==> config.mk <==
export PLATFORM = ihp-sg13g2
export DESIGN_NAME = registered_demultiplexer
export DESIGN_NICKNAME = d
export VERILOG_FILES = /design/src/rtl/registered_demultiplexer.sv
export SDC_FILE = /design/constraint.sdc
export NUM_CORES = 1
export LEC_CHECK = 0
export BUFFER_PORTS_ARGS = -buffer_cell sg13g2_buf_2
export CAP_MARGIN = 20
export CORE_MARGIN = 35
export CORE_UTILIZATION = 40
export DETAILED_ROUTE_END_ITERATION = 12
export PLACE_DENSITY = 0.74
export SETUP_SLACK_MARGIN = 0.15
export SLEW_MARGIN = 20
export SYNTH_ARGS = -nofsm -noshare
export SYNTH_HDL_FRONTEND = slang
export SYNTH_SLANG_ARGS = --single-unit
==> constraint.sdc <==
create_clock -name clk -period 2.7 [get_ports clk]
set_clock_uncertainty 0.15 [all_clocks]
set_input_delay 0.54 -clock clk [delete_from_list [all_inputs] [get_ports clk]]
set_output_delay 0.54 -clock clk [all_outputs]
set_load 0.05 [all_outputs]
==> src/rtl/registered_demultiplexer.sv <==
// 1-to-4 demultiplexer with a one-entry valid/ready holding register per output channel
// and a saturating count of accepted input words.
module registered_demultiplexer #(
    parameter int WIDTH     = 8,
    parameter int CNT_WIDTH = 8
) (
    input  logic                 clk,
    input  logic                 reset,
    input  logic                 addr0,
    input  logic                 addr1,
    input  logic [WIDTH-1:0]     in_data,
    input  logic                 in_valid,
    output logic                 in_ready,
    output logic [WIDTH-1:0]     out0_data,
    output logic [WIDTH-1:0]     out1_data,
    output logic [WIDTH-1:0]     out2_data,
    output logic [WIDTH-1:0]     out3_data,
    output logic                 out0_valid,
    output logic                 out1_valid,
    output logic                 out2_valid,
    output logic                 out3_valid,
    input  logic                 out0_ready,
    input  logic                 out1_ready,
    input  logic                 out2_ready,
    input  logic                 out3_ready,
    output logic [CNT_WIDTH-1:0] accept_count
);

    localparam logic [CNT_WIDTH-1:0] CNT_ONE = {{(CNT_WIDTH-1){1'b0}}, 1'b1};

    logic [1:0]           sel;
    logic [3:0]           ready_vec;
    logic                 accept;
    logic [3:0]           valid_q, valid_d;
    logic [WIDTH-1:0]     data_q [4];
    logic [WIDTH-1:0]     data_d [4];
    logic [CNT_WIDTH-1:0] count_q, count_d;

    function automatic logic [CNT_WIDTH-1:0] sat_inc(input logic [CNT_WIDTH-1:0] v);
        return (&v) ? v : v + CNT_ONE;
    endfunction

    assign sel       = {addr1, addr0};
    assign ready_vec = {out3_ready, out2_ready, out1_ready, out0_ready};

    // A full channel can still accept when its consumer drains it in the same cycle.
    assign in_ready = !valid_q[sel] || ready_vec[sel];
    assign accept   = in_valid && in_ready;

    always_comb begin
        valid_d = valid_q & ~ready_vec;
        for (int i = 0; i < 4; i++) begin
            data_d[i] = data_q[i];
        end
        count_d = count_q;
        if (accept) begin
            valid_d[sel] = 1'b1;
            data_d[sel]  = in_data;
            count_d      = sat_inc(count_q);
        end
    end

    always_ff @(posedge clk) begin
        if (reset) begin
            valid_q <= '0;
            count_q <= '0;
            for (int i = 0; i < 4; i++) begin
                data_q[i] <= '0;
            end
        end else begin
            valid_q <= valid_d;
            count_q <= count_d;
            for (int i = 0; i < 4; i++) begin
                data_q[i] <= data_d[i];
            end
        end
    end

    assign out0_data    = data_q[0];
    assign out1_data    = data_q[1];
    assign out2_data    = data_q[2];
    assign out3_data    = data_q[3];
    assign out0_valid   = valid_q[0];
    assign out1_valid   = valid_q[1];
    assign out2_valid   = valid_q[2];
    assign out3_valid   = valid_q[3];
    assign accept_count = count_q;

endmodule

* After elaboration in Yosys (flattened, before gate mapping) *
Memories as Yosys holds them, arrays and structs flattened.
Cells that the tools add are included.

word-level totals
  flip-flop bits (word level) = 12
  memories = 1
  RAM bits = 32
  bits of input ports = 17
  word-level logic and storage cells = 42

memories
  name    words  bits a word  read ports  clocked after Yosys merged registers in  wr ports  line  RTL
  data_q  4      8            4           0                                        4         35    logic [WIDTH-1:0] data_q [4];

operators by class
  bitwise logic cells = 9
  muxes and demuxes = 18
  reduce and logical (&&, ||, !) cells = 7
  order comparisons = 4
  add/subtract/negate cells = 1

operators with widths
  kind                                                                number
  two-way mux 8 bit                                                   5
  bitwise mux 32 bit                                                  1
  two-way mux 32 bit                                                  1
  demux 8 bit (select 2 bit)                                          1
  adder 8 x 1 -> 8 bit (second input constant)                        1
  AND reduction 8 bit                                                 1
  two-way mux 1 bit                                                   6
  bitwise AND 4 bit                                                   1
  binary-select mux 1 bit (select 2 bit)                              2
  two-way mux 4 bit                                                   1
  inverter 4 bit                                                      1
  bitwise OR 1 bit                                                    4
  bitwise OR 4 bit                                                    1
  greater-or-equal comparator 3 bit (second input constant)           1
  logical AND 1 bit                                                   3
  less-than comparator 2 x 3 -> 1 bit (second input constant)         1
  less-than comparator 3 x 1 -> 1 bit (second input constant)         1
  inverter 2 -> 3 bit                                                 1
  demux 1 bit (select 2 bit)                                          1
  greater-or-equal comparator 2 x 1 -> 1 bit (second input constant)  1
  AND reduction 2 bit                                                 1
  zero test 1 bit                                                     1
  logical OR 1 bit                                                    1
  inverter 1 bit                                                      1

* Logic depth before layout (Yosys ltp) *
Gate-level depths: netlist of the first run.

  depth after elaboration = 8
  depth in mapped cells = 6
  mapped depth without buffers = 5

* Least setup slack after synthesis of the first run *
No wires, ideal clock.

  kind = input to output
  start = input port addr1
  end = output port in_ready
  stages = 3
  arrival time = 1.027 ns
  data required time = 2.010 ns
  setup slack = 0.983 ns
  buffers on the path = 1
  path through = buf_8 mux4_1 inv_2

on the way
  cells in the longest elaborated chain, start to end = 4
  elaborated cells between the ends (all ways) = 6

ends and longest elaborated chain
  element                                  line  RTL
  start: declaration                       10    input logic addr1,
  binary-select mux 1 bit (select 2 bit)   47    assign in_ready = !valid_q[sel] || ready_vec[sel];
  two-way mux 1 bit (implied by the code)  47
  zero test 1 bit                          47
  logical OR 1 bit *                       47
  end: declaration                         13    output logic in_ready,

Mark *: on every way between the ends. The rest lies on a longest branch, timed or not. The select of a mux whose other input is x is not followed.

* Worst setup path in the final report of the first run *
Ends and elaborated chain as after synthesis.

==> results.toml, run 1 <==
[place]
hpwl_um = 7550
portBuffers = 61
gp_congestion = 0.528
placed_area_um2 = 4590

[route]
drt_iter0_markers = 97
antenna_left = 0
firstDrtPassIters = 4
metal4_length_um = 206
drcViolationCount = 0
metal2_length_um = 4410
wl_per_cell_um = 26.5
metal3WireLength_um = 4350
routed_wl_um = 8960
viasPerCell = 5.20
vias = 1756

[global_route]
grt_pass1_vias = 1817
grt_pass1_wl_um = 13000
grt_max_degree = 9
grt_usage_pct = 4.31
antenna_found_initial = 0
grt_overflow = 0

[clocking]
clk_path_buf_depth = 2
cts_buffers = 9
cts_resized = 0
clock_latency_ps = 230
postCtsSetupRepairBufs = 0
clock_sinks = 44
cts_htree_levels = 3
cts_tree = "done"
postCtsHoldBufs = 0
clkTransAtPathRegs_ps = 40
cts-root-buf = "buf_4"

[floorplan]
core_area_um2 = 8750
io_pins = 62
num_rows = 24
chipHeight_um = 167
die_w_um = 167
start_util_pct = 42.7
dieArea_um2 = 27800
n_tap_cell = 0

[timing]
fin_crit_sh_pct = 70.4
finalSetupViolCount = 0
finalSetupTns_ps = 0
fin_crit_ps = 1900
fmax_mhz = 526
hold_viol = 0
maxSlewViolCount = 0
rsz0062_at_grt = "false"
worstMarginPinSlew_ps = 358
drv_fanout = 0
slew_headroom_pct = 85.7

[setup_path]
critical_path_class = "input port to output port"
startpoint_type = "input port"
cp_max_fo = 7
worstPathArrival_ps = 1210
required_ps = 2010
slowest_delay_ps = 330
critPathSlowestCell = "mux4_1"
crit_chain = "buf_2, mux4_1, inv_2, buf_2"
cpMostUsedCell = "buf_2"
endpoint_kind = "output port"

[logic_synthesis]
syn_area_um2 = 3730
ys_seq_area_share_pct = 57.7
synth_top_area_cell = "dfrbpq_1"
synth_area_leaders = "dfrbpq_1 58%, nand2_1 12%, a21oi_1 9.0%"
yosys_warnings = 1
ys_seq_elements = 44
synthFlopType = "dfrbpq_1"
yosysMostFrequentCell = "nand2_1"
synthTopCellsByCount = "61 x nand2_1, 44 x dfrbpq_1, 37 x a21oi_1"
synth_cells = 219
synth_area_per_cell_um2 = 17.1
synth_top_area_share_pct = 57.7
synthDistinctLibCells = 25

[finish]
drive_gt1_share_pct = 22.5
fin_area_um2 = 4750
nFillCells = 524
area_growth_pct = 27.1
multi_input_area_um2 = 1440
register_area_um2 = 2160
nets = 353
n_antenna_cell = 0

[min_path]
hp-class = "flip-flop to flip-flop"

[power]
powerDensity_nw_per_um2 = 274
fin_total_pwr_mw = 1.30
leakage_nw = 263
ir_worst_vdd_mv = 1.75

[job]
drv_cap = 0

[status]
outcome = "finished, final reports clean"
worst max-delay path: cells and delay by family:
kind,cells,cell delay [ps]
buffers and inverters,3,340
muxes,1,330
layout make-up:
cell class | instances | area share (%)
sequential | 44 | 45.4
multi-input combinational | 158 | 30.4
clock buffer | 9 | 2.75
tie | 44 | 6.73
timing repair buffer | 74 | 13.6
inverter | 5 | 0.612
clock inverter | 4 | 0.459
worst paths after layout:
check | from | endpoint | slack (ps) | cells past startpoint
min | data_q[0][31]$_SDFFE_PP0P_ | data_q[0][31]$_SDFFE_PP0P_ | 150 | 2
min reg2reg | data_q[0][31]$_SDFFE_PP0P_ | data_q[0][31]$_SDFFE_PP0P_ | 150 | 2
max | addr1 | in_ready | 800 | 4
max reg2reg | valid_q[3]$_SDFF_PP0_ | accept_count[3]$_SDFFE_PP0P_ | 1440 | 4
sequential cells by signal (all words and copies together), names as in the netlist:
name          cells
data_q           32
valid_q           4
accept_count      8
where the power goes:
group | internal [mW] | switching, mW
sequential | 0.904 | 0.00795
clock | 0.127 | 0.144
combinational | 0.0356 | 0.0808
kinds of logic after synthesis:
logic type / share of synthesized area, %
mux: 3.45
flops: 57.7
other cells: 0.194
buf+inv: 3.45
compound gates: 9.38
simple gates: 25.8
routing by layer:
layer   part of all wire, %  vias to the layer above  GRT usage (%)
Metal1                    -                      956              -
Metal2                   49                      776           9.88
Metal3                   49                       24           7.58
Metal4                  2.3                        0              0
Metal5                    0                        -              0
metrics by stage:
step	instances	hold slack, ps	setup slack [ps]	utilization (%)
global placement	325	137	821	52.5
global route	338	166	751	54.2
finish	338	150	799	54.2
CTS	338	152	790	54.2
floorplan	262	274	983	-
detailed placement	325	141	790	52.5
cell usage in the layout, fill, tap and decap left out:
cell and instances:
and2_1 1, tiehi 44, nor4_1 2, inv_1 8, dfrbpq_1 44, nor3_2 2, buf_1 13, mux2_1 5
inv_2 1, mux4_1 1, a21oi_1 37, nor3_1 7, nand2b_1 11, a221oi_1 1, nand4_1 1, buf_2 61
or3_1 1, buf_4 9, and3_1 1, nor2b_2 1, nor2b_1 9, nand2_1 61, nor4_2 2, nand3_1 6
nor2_1 9
No activity file was read; power rests on OpenSTA's default activity.
==> run 2: changes to the inputs <==
PLACE_DENSITY = 0.77   (was 0.74)
clock period = 1.5 ns   (was 2.7 ns; I/O delays follow)
==> run 2 against run 1 <==
Compared with the run above: design area increased by 4.5%; critical path type is now flip-flop to output port; flip-flop and latch count unchanged; worst hold slack got worse by 53 ps; via count increased by 2.6%; largest cell class unchanged.
==> results.toml, run 2 (synthesized netlist as in run 1, its figures left out) <==
[status]
outcome = "finished, final reports clean"

[finish]
n_antenna_cell = 0
drive_gt1_share_pct = 25.8
final_common_cell = "buf_2"
regMostFlops = "data_q"
nets = 368
area_growth_pct = 32.8
nFillCells = 481
fin_util_pct = 56.7
layout_common_cells = "64 x buf_2, 61 x nand2_1, 44 x tiehi"
largest_register_ffs = 32

[route]
drt_iter0_markers = 111
antenna_left = 0
wl_per_cell_um = 25.4
metal4_length_um = 145
routed_wl_um = 9050
firstDrtPassIters = 4
metal2_length_um = 4910
vias = 1801
viasPerCell = 5.06
metal3WireLength_um = 3990
drcViolationCount = 0

[place]
hpwl_um = 7240
pre_cts_ws_ps = 74.6
gp_congestion = 0.535
portBuffers = 61

[global_route]
grt_overflow = 0
grt_pass1_wl_um = 12900
grt_usage_pct = 4.27
antenna_found_initial = 0
grt_pass1_vias = 1818
grt_max_degree = 9

[setup_path]
critical_path_class = "flip-flop to output port"
regToRegStartpoint = "valid_q[3]$_SDFF_PP0_"
required_ps = 1050
startpoint_type = "flip-flop"
worstPathArrival_ps = 890
endpoint_kind = "output port"
cp_max_fo = 3
setup.worst_path.start = "valid_q[2]$_SDFF_PP0_"

[job]
drv_cap = 0

[floorplan]
start_util_pct = 42.7
num_rows = 24
dieArea_um2 = 27800
n_tap_cell = 0
core_area_um2 = 8750
chipHeight_um = 167
die_w_um = 167
io_pins = 62

[timing]
rsz0062_at_grt = "true"
final.setup.worst_slack_ps = 159
fmax_mhz = 746
slew_headroom_pct = 89.3
drv_fanout = 0
finalSetupTns_ps = 0
hold_viol = 0
worstMarginPinSlew_ps = 268
fin_crit_sh_pct = 89.4
finalSetupViolCount = 0
fin_crit_ps = 1340
maxSlewViolCount = 0

[min_path]
min_from = "reset"
hp-class = "input port to flip-flop"

[power]
powerDensity_nw_per_um2 = 480
leakage_nw = 259
ir_worst_vdd_mv = 3.99

[clocking]
cts_tree = "done"
cts_buffers = 9
clock_latency_ps = 230
cts-root-buf = "buf_4"
clkTransAtPathRegs_ps = 50
clock_sinks = 44
cts_htree_levels = 3
clk_path_buf_depth = 2
==> run 2: cell types whose count changed in the layout (fill, tap and decap cells not counted) <==
| cell | delta |
|---|---|
| buf_1 | +12 |
| dfrbpq_1 | -4 |
| dfrbpq_2 | +4 |
| buf_2 | +3 |
| nor2b_1 | -3 |
| nor2b_2 | +3 |
| buf_4 | +2 |
| nor4_1 | -2 |
| nor4_2 | +2 |
| buf_8 | +1 |
| nor3_1 | -1 |
| nor3_2 | +1 |
==> run 2: worst max-delay path, cell delays in order, from the launching register on <==
cell      delay (ps)
dfrbpq_2         200
nor2b_2          120
mux4_1           200
inv_2             50
buf_8             90
==> run 2: final timing paths <==
path	endpoint	slack (ps)	cells past startpoint
max	in_ready	160	4
min	valid_q[1]$_SDFF_PP0_	100	2
max reg2reg	accept_count[4]$_SDFFE_PP0P_	170	6
min reg2reg	data_q[0][30]$_SDFFE_PP0P_	150	2
==> run 2: layer usage <==
metal / vias to the layer above / track usage [%] / part of all wire [%]
Metal4: 0 / 0 / 1.6
Metal3: 29 / 6.86 / 44
Metal1: 986 / - / -
Metal5: - / 0 / 0
Metal2: 786 / 10.6 / 54
==> run 2: final cells by class <==
class                      count  area, µm²  share of cell area (%)
sequential                    44       2160                    43.6
multi-input combinational    158       1480                    29.9
timing repair buffer          89        793                    16.0
tie                           44        319                    6.44
clock buffer                  12        152                    3.07
inverter                       5       29.0                   0.585
clock inverter                 4       21.8                   0.439
==> run 2: metrics by stage <==
stage / power [mW] / cells / cell area (µm²) / hold slack (ps)
final: 2.38 / 356 / 4960 / 96.8
after global routing: 2.47 / 356 / 4960 / 80.5
after global placement: 1.87 / 329 / 4640 / 135
after CTS: 2.40 / 350 / 4880 / 84.0
after detailed placement: 1.88 / 329 / 4640 / 140
after floorplan: 1.80 / 262 / 4050 / 240
==> run 2: timing repair <==
item | in CTS | in global routing
pin swaps | 0 | 1
hold buffers | 0 | 0
gates resized for setup | 5 | 3
setup buffers | 5 | 6
endpoints found under the hold margin | 0 | 0
endpoints found under the setup margin | 1 | 4
==> run 2: power by group <==
part	total (mW)	switching, mW	internal (mW)
logic	0.218	0.148	0.0702
clock network	0.521	0.270	0.251
registers	1.64	0.0132	1.63
